$ cat config.mk
export PLATFORM = asap7
export DESIGN_NAME = epp_reg_bank
export DESIGN_NICKNAME = d
export VERILOG_FILES = /design/src/rtl/epp_reg_bank.sv
export SDC_FILE = /design/constraint.sdc
export NUM_CORES = 1
export LEC_CHECK = 0
export BUFFER_PORTS_ARGS = -buffer_cell BUFx2_ASAP7_75t_R
export CAP_MARGIN = 25
export CELL_PAD_IN_SITES_DETAIL_PLACEMENT = 0
export CELL_PAD_IN_SITES_GLOBAL_PLACEMENT = 1
export CORE_MARGIN = 1
export CORE_UTILIZATION = 53
export CORNER = TC
export DETAILED_ROUTE_END_ITERATION = 10
export GPL_TIMING_DRIVEN = 0
export PLACE_DENSITY_LB_ADDON = 0.3
export SYNTH_ARGS = -nofsm -noshare
export SYNTH_HDL_FRONTEND = slang
export SYNTH_SLANG_ARGS = --single-unit
$ cat constraint.sdc
# times in ps, capacitances in fF
create_clock -name CLK -period 885 [get_ports CLK]
set_input_delay 44.25 -clock CLK [delete_from_list [all_inputs] [get_ports CLK]]
set_output_delay 44.25 -clock CLK [all_outputs]
set_load 10 [all_outputs]
$ cat src/rtl/epp_reg_bank.sv
// epp_reg_bank: register bank and byte-stream bridge behind the EPP port block.
// Host transfers are tracked through the port block's WAIT (EPP_BUSY) signal
// and committed once, on the cycle busy falls. Eight control registers are
// exported on CTRL. A status register and two byte FIFOs (OUT: host->fabric,
// IN: fabric->host) give software a simple streaming path into user logic.
module epp_reg_bank #(
    parameter int unsigned FIFO_AW = 4
) (
    input  logic        CLK,
    input  logic        RST,
    input  logic        EPP_BUSY,
    input  logic [7:0]  EPP_ADDR,
    input  logic [7:0]  EPP_DATA,
    input  logic        nDSTB,
    input  logic        nWRITE,
    output logic [7:0]  DATA_TX,
    output logic [63:0] CTRL,
    output logic [7:0]  OUT_DATA,
    output logic        OUT_VALID,
    input  logic        OUT_READY,
    input  logic [7:0]  IN_DATA,
    input  logic        IN_VALID,
    output logic        IN_READY
);

    localparam int unsigned      DEPTH       = 1 << FIFO_AW;
    localparam logic [FIFO_AW:0] LVL_FULL    = {1'b1, {FIFO_AW{1'b0}}};
    localparam logic [7:0]       ADDR_STATUS = 8'h08;
    localparam logic [7:0]       ADDR_DATA   = 8'h09;
    localparam logic [7:0]       ADDR_OUT_LV = 8'h0A;
    localparam logic [7:0]       ADDR_IN_LV  = 8'h0B;

    // transaction tracking
    logic busy_q, busy_d;
    logic wp_q, wp_d;
    logic rp_q, rp_d;
    logic commit;
    logic host_wr;
    logic host_rd;

    // register file and sticky status
    logic [7:0] reg_q [8];
    logic [7:0] reg_d [8];
    logic       ovf_q, ovf_d;
    logic       unf_q, unf_d;
    logic       ovf_set, ovf_clr;
    logic       unf_set, unf_clr;

    // OUT FIFO (host -> fabric)
    logic [7:0]         out_mem_q [DEPTH];
    logic [FIFO_AW-1:0] out_wr_ptr_q, out_wr_ptr_d;
    logic [FIFO_AW-1:0] out_rd_ptr_q, out_rd_ptr_d;
    logic [FIFO_AW:0]   out_lvl_q, out_lvl_d;
    logic               out_full, out_empty;
    logic               out_push, out_pop;

    // IN FIFO (fabric -> host)
    logic [7:0]         in_mem_q [DEPTH];
    logic [FIFO_AW-1:0] in_wr_ptr_q, in_wr_ptr_d;
    logic [FIFO_AW-1:0] in_rd_ptr_q, in_rd_ptr_d;
    logic [FIFO_AW:0]   in_lvl_q, in_lvl_d;
    logic               in_full, in_empty;
    logic               in_push, in_pop;

    // Pending-flag tracking: data strobes arm WP/RP, busy falling commits once.
    always_comb begin
        busy_d = EPP_BUSY;
        commit = busy_q && !EPP_BUSY;
        wp_d   = wp_q;
        rp_d   = rp_q;
        if (commit) begin
            wp_d = 1'b0;
            rp_d = 1'b0;
        end else if (EPP_BUSY && !nDSTB) begin
            if (nWRITE) begin
                rp_d = 1'b1;
            end else begin
                wp_d = 1'b1;
            end
        end
        host_wr = commit && wp_q;
        host_rd = commit && rp_q;
    end

    // Control register writes from committed host data writes.
    always_comb begin
        for (int unsigned i = 0; i < 8; i++) begin
            reg_d[i] = reg_q[i];
        end
        if (host_wr && (EPP_ADDR[7:3] == 5'd0)) begin
            reg_d[EPP_ADDR[2:0]] = EPP_DATA;
        end
    end

    // FIFO handshakes; a full OUT FIFO drops host bytes even if the fabric pops.
    always_comb begin
        out_full  = (out_lvl_q == LVL_FULL);
        out_empty = (out_lvl_q == '0);
        in_full   = (in_lvl_q == LVL_FULL);
        in_empty  = (in_lvl_q == '0);

        out_push  = host_wr && (EPP_ADDR == ADDR_DATA) && !out_full;
        out_pop   = !out_empty && OUT_READY;
        in_push   = IN_VALID && !in_full;
        in_pop    = host_rd && (EPP_ADDR == ADDR_DATA) && !in_empty;

        OUT_VALID = !out_empty;
        OUT_DATA  = out_mem_q[out_rd_ptr_q];
        IN_READY  = !in_full;
    end

    // OUT FIFO pointer and level bookkeeping.
    always_comb begin
        out_wr_ptr_d = out_wr_ptr_q;
        out_rd_ptr_d = out_rd_ptr_q;
        out_lvl_d    = out_lvl_q;
        if (out_push) begin
            out_wr_ptr_d = out_wr_ptr_q + 1'b1;
        end
        if (out_pop) begin
            out_rd_ptr_d = out_rd_ptr_q + 1'b1;
        end
        case ({out_push, out_pop})
            2'b10:   out_lvl_d = out_lvl_q + 1'b1;
            2'b01:   out_lvl_d = out_lvl_q - 1'b1;
            default: out_lvl_d = out_lvl_q;
        endcase
    end

    // IN FIFO pointer and level bookkeeping.
    always_comb begin
        in_wr_ptr_d = in_wr_ptr_q;
        in_rd_ptr_d = in_rd_ptr_q;
        in_lvl_d    = in_lvl_q;
        if (in_push) begin
            in_wr_ptr_d = in_wr_ptr_q + 1'b1;
        end
        if (in_pop) begin
            in_rd_ptr_d = in_rd_ptr_q + 1'b1;
        end
        case ({in_push, in_pop})
            2'b10:   in_lvl_d = in_lvl_q + 1'b1;
            2'b01:   in_lvl_d = in_lvl_q - 1'b1;
            default: in_lvl_d = in_lvl_q;
        endcase
    end

    // Sticky overflow/underflow flags: write-1-to-clear, a same-cycle set wins.
    always_comb begin
        ovf_set = host_wr && (EPP_ADDR == ADDR_DATA) && out_full;
        unf_set = host_rd && (EPP_ADDR == ADDR_DATA) && in_empty;
        ovf_clr = host_wr && (EPP_ADDR == ADDR_STATUS) && EPP_DATA[2];
        unf_clr = host_wr && (EPP_ADDR == ADDR_STATUS) && EPP_DATA[3];

        ovf_d = ovf_q;
        if (ovf_clr) begin
            ovf_d = 1'b0;
        end
        if (ovf_set) begin
            ovf_d = 1'b1;
        end

        unf_d = unf_q;
        if (unf_clr) begin
            unf_d = 1'b0;
        end
        if (unf_set) begin
            unf_d = 1'b1;
        end
    end

    // Host read-data mux, purely a function of the latched address.
    always_comb begin
        DATA_TX = 8'h00;
        if (EPP_ADDR[7:3] == 5'd0) begin
            DATA_TX = reg_q[EPP_ADDR[2:0]];
        end else begin
            case (EPP_ADDR)
                ADDR_STATUS: DATA_TX = {4'b0000, unf_q, ovf_q, out_full, in_empty};
                ADDR_DATA:   DATA_TX = in_empty ? 8'h00 : in_mem_q[in_rd_ptr_q];
                ADDR_OUT_LV: DATA_TX = 8'(out_lvl_q);
                ADDR_IN_LV:  DATA_TX = 8'(in_lvl_q);
                default:     DATA_TX = 8'h00;
            endcase
        end
    end

    // Control registers flattened onto CTRL, REG0 in the low byte.
    always_comb begin
        CTRL = '0;
        for (int unsigned i = 0; i < 8; i++) begin
            CTRL[i*8 +: 8] = reg_q[i];
        end
    end

    // State flops with asynchronous reset.
    always_ff @(posedge CLK or posedge RST) begin
        if (RST) begin
            busy_q       <= 1'b0;
            wp_q         <= 1'b0;
            rp_q         <= 1'b0;
            ovf_q        <= 1'b0;
            unf_q        <= 1'b0;
            out_wr_ptr_q <= '0;
            out_rd_ptr_q <= '0;
            out_lvl_q    <= '0;
            in_wr_ptr_q  <= '0;
            in_rd_ptr_q  <= '0;
            in_lvl_q     <= '0;
            for (int unsigned i = 0; i < 8; i++) begin
                reg_q[i] <= '0;
            end
        end else begin
            busy_q       <= busy_d;
            wp_q         <= wp_d;
            rp_q         <= rp_d;
            ovf_q        <= ovf_d;
            unf_q        <= unf_d;
            out_wr_ptr_q <= out_wr_ptr_d;
            out_rd_ptr_q <= out_rd_ptr_d;
            out_lvl_q    <= out_lvl_d;
            in_wr_ptr_q  <= in_wr_ptr_d;
            in_rd_ptr_q  <= in_rd_ptr_d;
            in_lvl_q     <= in_lvl_d;
            for (int unsigned i = 0; i < 8; i++) begin
                reg_q[i] <= reg_d[i];
            end
        end
    end

    // FIFO storage; contents need no reset since levels gate visibility.
    always_ff @(posedge CLK) begin
        if (out_push) begin
            out_mem_q[out_wr_ptr_q] <= EPP_DATA;
        end
        if (in_push) begin
            in_mem_q[in_wr_ptr_q] <= IN_DATA;
        end
    end

endmodule

==> results.yml, run 1 <==
sta:
  tns_ps: 0
  setup_viol: 0
  fin_skew_ps: 9.045
  tightest_slew_ps: 94.31
  layout_setup_ws_ps: 379.1
  timing.fmax_mhz: 1977
  hold_viol_final: 0
  rsz0062_at_grt: "false"
  slew_violations: 0
  slew_headroom: 0.7053
  post-route-period-util: 0.5716
  whs_ps: 2.871
  fin_crit_ps: 505.9
clock_network:
  cts_buffers: 21
  path_clk_slew_ps: 18
  cts_max_level: 1
  cts_tree: "built"
  root_buffer: "BUFx8"
  cts_resized: 0
  clockBufferDepth: 3
  postCtsSetupBuffers: 0
  cts.sinks: 351
  postCtsHoldBufs: 44
  worstSkewPairLatency_ps: 94
global_routing:
  grt_pass1_vias: 16902
  grt_remaining_overflow: 0
  grt_use_total: 0.1268
  grt_first_pass_wirelength_mm: 9.385
  grt_max_degree: 47
route:
  drt_pass1_iterations: 6
  drc: 0
  routed_wl_mm: 6.287
  wl_m2_mm: 2.390
  num_vias: 18927
  detail-route-antenna-nets: 0
  m4WireLength_um: 747
  via_per_inst: 7.691
  drtIter0Drc: 352
  wl_m3_mm: 3.041
  wire_per_inst_um: 2.555
floorplanning:
  rows: 81
  dieArea_um2: 578.8
  die_x_um: 24.06
  fp.coreArea_um2: 481.8
  ios: 113
  start_util: 0.5353
  die_y_um: 24.06
setup_path:
  r2r_start: "busy_q"
  critPathCaptureType: "output port"
  slowest_stage: "DFFASRHQNx1"
  cp_slowest_stage_delay_ps: 78
  worstSetupPathType: "flip-flop to output port"
  crit_chain: "INVx1 > BUFx2 > OA211x2 > OR3x1 > OA211x2 > OR3x1 > BUFx2"
  crit_start: "in_rd_ptr_q[1]"
  crit_required_ps: 841
  reg2regPathDepth: 11
  r2r_end: "out_lvl_q[3]"
  cp_max_fo: 10
  critical-path-top-delay-family: "buffers and inverters"
  crit_path_start_kind: "flip-flop"
  cp_num_buf_inv: 3
  r2r_slack_ps: 428
  arrival_ps: 462
synth:
  ys_seq_elements: 351
  yosys_warnings: 1
  syn_area_per_cell_um2: 0.1282
  ys_types: 31
  synthesis.area_um2: 257.9
  syn_inst: 2011
  synth-seq-area-share: 0.4291
power:
  peakVddDrop_uv: 5471
  powerDensity_mw_per_mm2: 5869
  leakagePower_nw: 267.7
layout:
  nFillCells: 2663
  design_area_um2: 287.6
  nets: 2320
  multi_input_area_um2: 123.6
  register_area_um2: 110.7
  area_growth_pct: 11.52
  antenna_cells: 0
  drive_above_1_share: 0.3723
place:
  gp_congestion: 0.6104
  placed_area_um2: 275.7
  dpl.hpwl_mm: 4.549
  place_worst_setup_slack_ps: 423.9
  numPortBuffers: 111
hold_path:
  hold_start: "IN_DATA[7]"
  hp-class: "input port to flip-flop"
  hold_end: "in_mem_q[4][7]"
  whs_path_depth: 3
status:
  status: "complete, no violations"
run:
  cap_violations: 0
==> power by group <==
group / internal (mW) / switching [mW] / total (mW)
sequential: 0.633 / 0.0847 / 0.718
clock: 0.174 / 0.182 / 0.356
combinational: 0.303 / 0.311 / 0.614
==> logic make-up (layout without fill, tap and decap cells) <==
logic type,Yosys count,after routing,synth area share
AOI/OAI and AO/OA,575,575,0.2343
xor gates and xnor gates,19,19,0.01182
adders and majority gates,4,4,0.003166
buffers and inverters,393,587,0.09136
DFF,351,351,0.4291
other,1,95,0.0001696
and+or+nand+nor,668,668,0.2301
==> through the flow <==
| step | total power, mW | utilization | cells |
|---|---|---|---|
| floorplan | 1.243 | - | 2105 |
| CTS | 1.687 | 0.5969 | 2461 |
| detailed placement | 1.338 | 0.5723 | 2380 |
| global placement | 1.333 | 0.5704 | 2378 |
| global route | 1.731 | 0.5969 | 2461 |
| finish | 1.688 | 0.5969 | 2461 |
==> cell usage after synthesis <==
cell	number	area (µm²)
BUFx2	141	10.28
DFFHQNx1	256	74.65
INVx1	219	9.579
OR4x1	27	2.756
OAI21x1	17	1.983
AO21x1	114	9.973
XOR2x2	1	0.1604
AND3x1	23	2.012
AO33x2	5	0.7290
OR2x2	21	1.837
AND2x2	16	1.400
AND4x1	4	0.4082
OA21x2	273	27.86
BUFx6f	14	2.041
OAI22x1	3	0.4374
OA211x2	150	17.50
AO32x1	1	0.1166
AO22x1	1	0.1312
AO31x2	3	0.6998
AOI211x1	1	0.1750
BUFx3	19	1.662
NOR2x1	79	6.911
DFFASRHQNx1	95	36.01
OR3x1	70	6.124
OR5x1	12	1.400
XNOR2x2	18	2.887
NAND2x1	412	36.04
TIEHIx1	1	0.04374
FAx1	4	0.8165
AND5x1	4	0.4666
AOI21x1	7	0.8165
==> cell usage in the layout, fill, tap and decap left out, drive strengths merged <==
cell	instances
NAND2	412
BUF	354
OA21	273
DFFHQN	256
INV	231
OA211	150
AO21	114
DFFASRHQN	95
TIEHI	95
NOR2	79
OR3	70
OR4	27
AND3	23
OR2	21
XNOR2	18
OAI21	17
AND2	16
OR5	12
AOI21	7
AO33	5
AND5	4
AND4	4
FA	4
OAI22	3
AO31	3
CKINVDC	2
XOR2	1
AO32	1
AOI211	1
AO22	1
==> worst max path at each step <==
stage                    to  slack (ps)  cells after the start
4_1_cts          DATA_TX[0]         383                      6
5_1_grt          DATA_TX[0]         370                      6
3_5_place_dp   out_lvl_q[3]         424                     13
2_1_floorplan   in_lvl_q[3]         471                     13
3_3_place_gp   out_lvl_q[3]         429                     13
6_report         DATA_TX[1]         379                      7
==> worst reg2reg max path, delay by kind of cell, from the launching register on <==
family	cells	stage delay, ps
compound gates	2	52
fa+ha+maj	2	75
flops	1	66
simple gates	3	126
buf+inv	3	84
xor+xnor	1	32
==> layout make-up <==
cell class                      count  area share
Multi-Input combinational cell   1266      0.4299
Tie cell                           95     0.01445
Sequential cell                   351      0.3848
Inverter                          219     0.03341
Clock inverter                     14    0.006286
Buffer                            174     0.04862
Tap cell                          162     0.01643
Clock buffer                       23     0.02383
Timing Repair Buffer              157     0.04233
==> state kept, by name (all words and copies together) (netlist names) <==
| register | cells |
|---|---|
| CTRL | 64 |
| busy_q | 1 |
| in_lvl_q | 5 |
| in_mem_q | 128 |
| in_rd_ptr_q | 4 |
| in_wr_ptr_q | 4 |
| out_lvl_q | 5 |
| out_mem_q | 128 |
| out_rd_ptr_q | 4 |
| out_wr_ptr_q | 4 |
| ovf_q | 1 |
| rp_q | 1 |
| unf_q | 1 |
| wp_q | 1 |
==> routing by layer <==
| metal | vias to the layer above | share of wire | GRT usage |
|---|---|---|---|
| M1 | 7049 | - | - |
| M5 | 0 | 0.017 | 0.01677 |
| M6 | 0 | 0 | 0 |
| M4 | 96 | 0.12 | 0.02953 |
| M3 | 1260 | 0.48 | 0.2568 |
| M7 | - | 0 | 0 |
| M2 | 10522 | 0.38 | 0.3160 |
Power figures use the tool's default switching activity.
==> run 2: changes to the inputs <==
--- a/config.mk
+++ b/config.mk
@@ -5,12 +5,13 @@
 export SDC_FILE = /design/constraint.sdc
 export NUM_CORES = 1
 export LEC_CHECK = 0
+export ABC_AREA = 1
 export BUFFER_PORTS_ARGS = -buffer_cell BUFx2_ASAP7_75t_R
 export CAP_MARGIN = 25
 export CELL_PAD_IN_SITES_DETAIL_PLACEMENT = 0
 export CELL_PAD_IN_SITES_GLOBAL_PLACEMENT = 1
 export CORE_MARGIN = 1
-export CORE_UTILIZATION = 53
+export CORE_UTILIZATION = 49
 export CORNER = TC
 export DETAILED_ROUTE_END_ITERATION = 10
 export GPL_TIMING_DRIVEN = 0
==> constraint.sdc (replaced) <==
# times in ps, capacitances in fF
create_clock -name CLK -period 490 [get_ports CLK]
set_input_delay 24.5 -clock CLK [delete_from_list [all_inputs] [get_ports CLK]]
set_output_delay 24.5 -clock CLK [all_outputs]
set_load 10 [all_outputs]
==> run 2 against run 1 <==
Net effect: first-iteration DRC count is 14% higher; routed wire length is 18% higher; critical path depth is 8 higher; cell area is 5.5% higher.
==> results.yml, run 2 <==
synth:
  ys_types: 35
  yosys_warnings: 1
  syn_inst: 2130
  ys_seq_elements: 351
  syn_area_per_cell_um2: 0.1279
  async_flop_share: 0.2707
  synth_common_cells: "422 x AO21x1, 356 x NAND2x1, 256 x DFFHQNx1"
  synthesis.area_um2: 272.3
  synth-seq-area-share: 0.4063
  synth_top_area_frac: 0.2741
  synthFlopType: "DFFHQNx1"
  yosysTopAreaCell: "DFFHQNx1"
  yosysMostFrequentCell: "AO21x1"
  synthTopCellsByArea: "DFFHQNx1 27%, AO21x1 14%, DFFASRHQNx1 13%"
power:
  p_sw_frac: 0.3609
  pwr-share-seq: 0.407
  power_switching_mw: 1.117
  power.share.clock: 0.204
  intPower_mw: 1.979
  peakVddDrop_uv: 3366
  comb_power_share: 0.389
  leakagePower_nw: 269.0
  powerDensity_mw_per_mm2: 10200
setup_path:
  cp_max_fo: 9
  crit_required_ps: 570
  arrival_ps: 536
  crit_path_start_kind: "flip-flop"
  critPathCaptureType: "flip-flop"
  worstSetupPathType: "flip-flop to flip-flop"
global_routing:
  grt_pass1_vias: 18301
  grt_first_pass_wirelength_mm: 10.77
  grt_use_total: 0.1342
  grt_remaining_overflow: 0
  grt_max_degree: 45
hold_path:
  hp-class: "input port to flip-flop"
clock_network:
  cts_tree: "built"
  root_buffer: "BUFx8"
  worstSkewPairLatency_ps: 93
  cts.sinks: 351
  path_clk_slew_ps: 18
  clockBufferDepth: 3
  cts_max_level: 1
  cts_buffers: 21
layout:
  area_growth_pct: 11.45
  final_common_cell: "AO21x1"
  fin_util: 0.5488
  drive_above_1_share: 0.2530
  layout_common_cells: "422 x AO21x1, 356 x NAND2x1, 316 x BUFx2"
  nets: 2459
  antenna_cells: 0
  final_cells: 2613
floorplanning:
  fp.coreArea_um2: 553.0
  ios: 113
  die_y_um: 25.58
  dieArea_um2: 654.1
  start_util: 0.4924
  rows: 87
  die_x_um: 25.58
route:
  wl_m3_mm: 3.744
  detail-route-antenna-nets: 0
  num_vias: 20664
  top_layer: "M7"
  wire_per_inst_um: 2.840
  wl_m2_mm: 2.712
  routed_wl_mm: 7.420
  via_per_inst: 7.908
  drc: 0
  drtIter0Drc: 400
  drt_pass1_iterations: 4
  m4WireLength_um: 695
sta:
  post-route-period-util: 0.9307
  timing.fmax_mhz: 2193
  tns_ps: 0
  fin_crit_ps: 456.0
  slew_violations: 0
  setup_viol: 0
  slew_headroom: 0.6945
  whs_ps: 2.056
  hold_viol_final: 0
  tightest_slew_ps: 97.75
  fin_skew_ps: 9.206
  rsz0062_at_grt: "false"
place:
  gp_congestion: 0.6170
  numPortBuffers: 111
  dpl.hpwl_mm: 5.315
  place_inst: 2511
run:
  cap_violations: 0
status:
  status: "complete, no violations"
## run 2: cell types whose count changed after synthesis, moves of 31 or more
| cell | before | now |
|---|---|---|
| INVx1 | 219 | 128 |
| AO21x1 | 114 | 422 |
| OR4x1 | 27 | 64 |
| AOI21x1 | 7 | 112 |
| OR3x1 | 70 | 119 |
| OA211x2 | 150 | 4 |
| OA21x2 | 273 | 152 |
| NAND2x1 | 412 | 356 |
| OAI21x1 | 17 | 48 |
## run 2: critical path, cell delays in order (launching register included)
cell and delay [ps]:
DFFASRHQNx1 77, NAND2x2 25, NOR2x2 18, AND2x2 28, INVx2 21, AND3x1 28, BUFx2 40, AND3x1 48
FAx1 24, INVx1 26, FAx1 31, INVx1 19, AOI21x1 16, INVx1 15, AOI21x1 11, NOR2x1 10
## run 2: final timing paths
check / from / end / slack [ps] / cells past startpoint
worst max-delay path: in_lvl_q[3] / in_lvl_q[3] / 34 / 15
worst min-delay path: EPP_ADDR[4] / ovf_q / 2 / 5
worst max register to register: in_lvl_q[3] / in_lvl_q[3] / 34 / 15
worst min register to register: out_mem_q[11][3] / out_mem_q[11][3] / 64 / 2
max in group asynchronous: RST / CTRL[39] / 398 / 7
min in group asynchronous: RST / in_lvl_q[0] / 6 / 6
## run 2: cells by family after synthesis
| group | after synthesis | share of synthesized area |
|---|---|---|
| compound gates | 745 | 0.2662 |
| buf+inv | 303 | 0.07163 |
| simple gates | 709 | 0.2426 |
| other cells | 1 | 0.0001606 |
| fa+ha+maj | 4 | 0.002998 |
| xor+xnor | 17 | 0.01001 |
| flops | 351 | 0.4063 |
## run 2: what timing repair did
item | CTS | global route
endpoints found under the setup margin | 0 | 5
hold endpoints to repair | 138 | 0
setup buffers | 0 | 3
resized for setup | 0 | 1
hold buffers | 61 | 0
## run 2: metrics by stage
step	power [mW]	setup WS, ps	cell area, µm²
floorplan	2.283	38.43	276.5
global placement	2.458	6.163	289.6
detailed placement	2.465	5.597	290.5
CTS	3.087	6.088	303.2
global route	3.174	15.99	303.5
finish	3.096	33.97	303.5
## run 2: area by class of cell
type / instances / area (µm²)
tie cells: 95 / 4.155
repair buffers: 177 / 13.68
clock inverters: 11 / 1.137
fillers: 2998 / 249.5
inverters: 133 / 5.978
clock buffers: 27 / 7.130
well taps: 174 / 5.074
multi-input cells: 1475 / 142.1
flip-flops and latches: 351 / 110.7
plain buffers: 170 / 13.57
## run 2: power by group through the flow
stage          Clock, mW  Sequential, mW  Combinational, mW
2_1_floorplan          0            1.27               1.01
4_1_cts            0.633            1.26               1.19
5_1_grt            0.658            1.27               1.25
3_5_place_dp           0            1.29               1.18
3_3_place_gp           0            1.29               1.17
6_report           0.631            1.26               1.20
## run 2: per-layer routing
| metal | GRT usage | up-vias |
|---|---|---|
| M1 | - | 7617 |
| M2 | 0.3104 | 11436 |
| M3 | 0.2869 | 1398 |
| M4 | 0.02193 | 204 |
| M5 | 0.03053 | 5 |
| M6 | 0 | 4 |
| M7 | 0.002239 | - |
==> run 3: changes to the inputs <==
--- a/config.mk
+++ b/config.mk
@@ -6,16 +6,16 @@
 export NUM_CORES = 1
 export LEC_CHECK = 0
 export ABC_AREA = 1
-export BUFFER_PORTS_ARGS = -buffer_cell BUFx2_ASAP7_75t_R
-export CAP_MARGIN = 25
 export CELL_PAD_IN_SITES_DETAIL_PLACEMENT = 0
 export CELL_PAD_IN_SITES_GLOBAL_PLACEMENT = 1
 export CORE_MARGIN = 1
-export CORE_UTILIZATION = 49
+export CORE_UTILIZATION = 51
 export CORNER = TC
 export DETAILED_ROUTE_END_ITERATION = 10
+export DONT_BUFFER_PORTS = 1
 export GPL_TIMING_DRIVEN = 0
 export PLACE_DENSITY_LB_ADDON = 0.3
+export SETUP_SLACK_MARGIN = 2.0
 export SYNTH_ARGS = -nofsm -noshare
 export SYNTH_HDL_FRONTEND = slang
 export SYNTH_SLANG_ARGS = --single-unit
==> run 3 against run 2 <==
Net effect: sequential share of layout area rose by 0.47 points; flip-flop and latch count did not move; routed wire length fell by 0.35%; largest power group unchanged; clock skew rose by 1.7 ps; sequential power barely moved; setup slack got worse by 10 ps; core utilization rose by 1.8 points; count of clock-buffer cells in the layout rose by 6; register-to-register slack barely moved; power rose by 1.7%; largest cell class unchanged; highest routed layer is now M5; cell area fell by 1.3%; maximum frequency fell by 2.1%.
==> results.yml, run 3 (synthesis gave the netlist of run 2 again) <==
sta:
  timing.fmax_mhz: 2146
  post-route-period-util: 0.9510
  hold_viol_final: 0
  fin_crit_ps: 466.0
  whs_ps: 2.769
  fin_skew_ps: 10.91
  tightest_slew_ps: 133.4
  slew_violations: 0
  layout_setup_ws_ps: 24.01
  tns_ps: 0
  setup_viol: 0
  rsz0062_at_grt: "false"
  slew_headroom: 0.5830
power:
  leakagePower_nw: 262.4
  power_mw: 3.149
  powerDensity_mw_per_mm2: 10510
  peakVddDrop_uv: 3866
setup_path:
  crit_chain: "INVx1 > BUFx2 > AO21x1 > AOI21x1 > OAI21x1 > AOI21x1 > OAI21x1 > NAND2x1"
  cp_num_buf_inv: 2
  slowest_stage: "DFFASRHQNx1"
  critPathCaptureType: "output port"
  crit_required_ps: 466
  crit_path_start_kind: "flip-flop"
  arrival_ps: 441
  worstSetupPathType: "flip-flop to output port"
  critical-path-top-delay-family: "compound AO/OA/AOI/OAI gates"
  cp_slowest_stage_delay_ps: 80
  cp_max_fo: 10
hold_path:
  hp-class: "input port to flip-flop"
clock_network:
  cts_tree: "built"
  cts.sinks: 351
  worstSkewPairLatency_ps: 94
  cts_buffers: 21
  root_buffer: "BUFx8"
  path_clk_slew_ps: 20
  clockBufferDepth: 3
  cts_max_level: 1
route:
  top_layer: "M5"
  wl_m2_mm: 2.700
  m4WireLength_um: 791
  wire_per_inst_um: 2.909
  routed_wl_mm: 7.394
  drtIter0Drc: 348
  drt_pass1_iterations: 4
  num_vias: 20567
  drc: 0
  wl_m3_mm: 3.719
  via_per_inst: 8.091
  detail-route-antenna-nets: 0
global_routing:
  grt_first_pass_wirelength_mm: 10.87
  grt_use_total: 0.1369
  grt_remaining_overflow: 0
  grt_max_degree: 45
  grt_pass1_vias: 17973
place:
  numPortBuffers: 0
  dpl.hpwl_mm: 5.309
  place_inst: 2396
  gp_congestion: 0.6116
  placed_area_um2: 282.3
  place_worst_setup_slack_ps: 1.936
floorplanning:
  ios: 113
  dieArea_um2: 630.4
  rows: 85
  die_y_um: 25.11
  start_util: 0.5146
  die_x_um: 25.11
  fp.coreArea_um2: 529.2
layout:
  nets: 2393
  nFillCells: 2784
  fin_util: 0.5663
  design_area_um2: 299.7
  area_growth_pct: 10.04
  final_cells: 2542
  drive_above_1_share: 0.2327
  final_common_cell: "AO21x1"
  antenna_cells: 0
  layout_common_cells: "422 x AO21x1, 355 x NAND2x1, 256 x DFFHQNx1"
status:
  status: "complete, no violations"
run:
  cap_violations: 0
==> run 3: cell types whose count changed in the layout (fill, tap and decap cells not counted) <==
cell          before  now
CKINVDCx5p33       1    0
BUFx2            316  251
NAND2x2           23   24
BUFx10             2    8
AND3x2             0    1
AND3x1            10    9
BUFx24             2    4
INVx8              1    0
BUFx4f            12   10
BUFx3             12   11
INVx3              9    4
NAND2x1          356  355
==> run 3: worst paths after layout <==
| path | startpoint | endpoint | slack [ps] | cells after the start |
|---|---|---|---|---|
| hold / removal | EPP_ADDR[5] | ovf_q | 3 | 5 |
| setup / recovery | in_rd_ptr_q[0] | DATA_TX[2] | 24 | 8 |
| min in group asynchronous | RST | CTRL[18] | 7 | 6 |
| setup reg to reg | in_lvl_q[1] | in_lvl_q[3] | 34 | 15 |
| max in group asynchronous | RST | out_rd_ptr_q[3] | 391 | 7 |
| hold reg to reg | out_mem_q[15][7] | out_mem_q[15][7] | 64 | 2 |
==> run 3: layer usage <==
layer | up-vias | track usage
M1 | 7483 | -
M7 | - | 0
M3 | 1411 | 0.2880
M2 | 11522 | 0.3265
M4 | 151 | 0.02650
M5 | 0 | 0.02250
M6 | 0 | 0
==> run 3: repair_timing <==
item	4_1_cts	5_1_grt
cloned	0	0
hold buffers	106	1
endpoints found under the setup margin	2	2
resized for setup	1	2
hold endpoints to repair	296	1
setup buffers	1	1
==> run 3: layout make-up <==
class | count | area [µm²] | share of cell area
Multi-Input combinational cell | 1475 | 142.2 | 0.4745
Sequential cell | 351 | 110.7 | 0.3693
Buffer | 170 | 13.57 | 0.04530
Clock buffer | 33 | 8.996 | 0.03002
Timing Repair Buffer | 111 | 8.850 | 0.02953
Inverter | 133 | 5.978 | 0.01995
Tap cell | 170 | 4.957 | 0.01654
Tie cell | 95 | 4.155 | 0.01387
Clock inverter | 4 | 0.3062 | 0.001022
==> run 3: tightest hold or removal path, cell delays in order <==
cell,delay [ps]
NOR2x1,10
AND2x2,26
NAND3x1,22
OAI21x1,11
BUFx2,17
==> run 3: power by group <==
group	leakage, nW	switching [mW]	internal (mW)
Clock	14.4	0.310	0.390
Sequential	73.4	0.141	1.12
Combinational	175	0.652	0.540
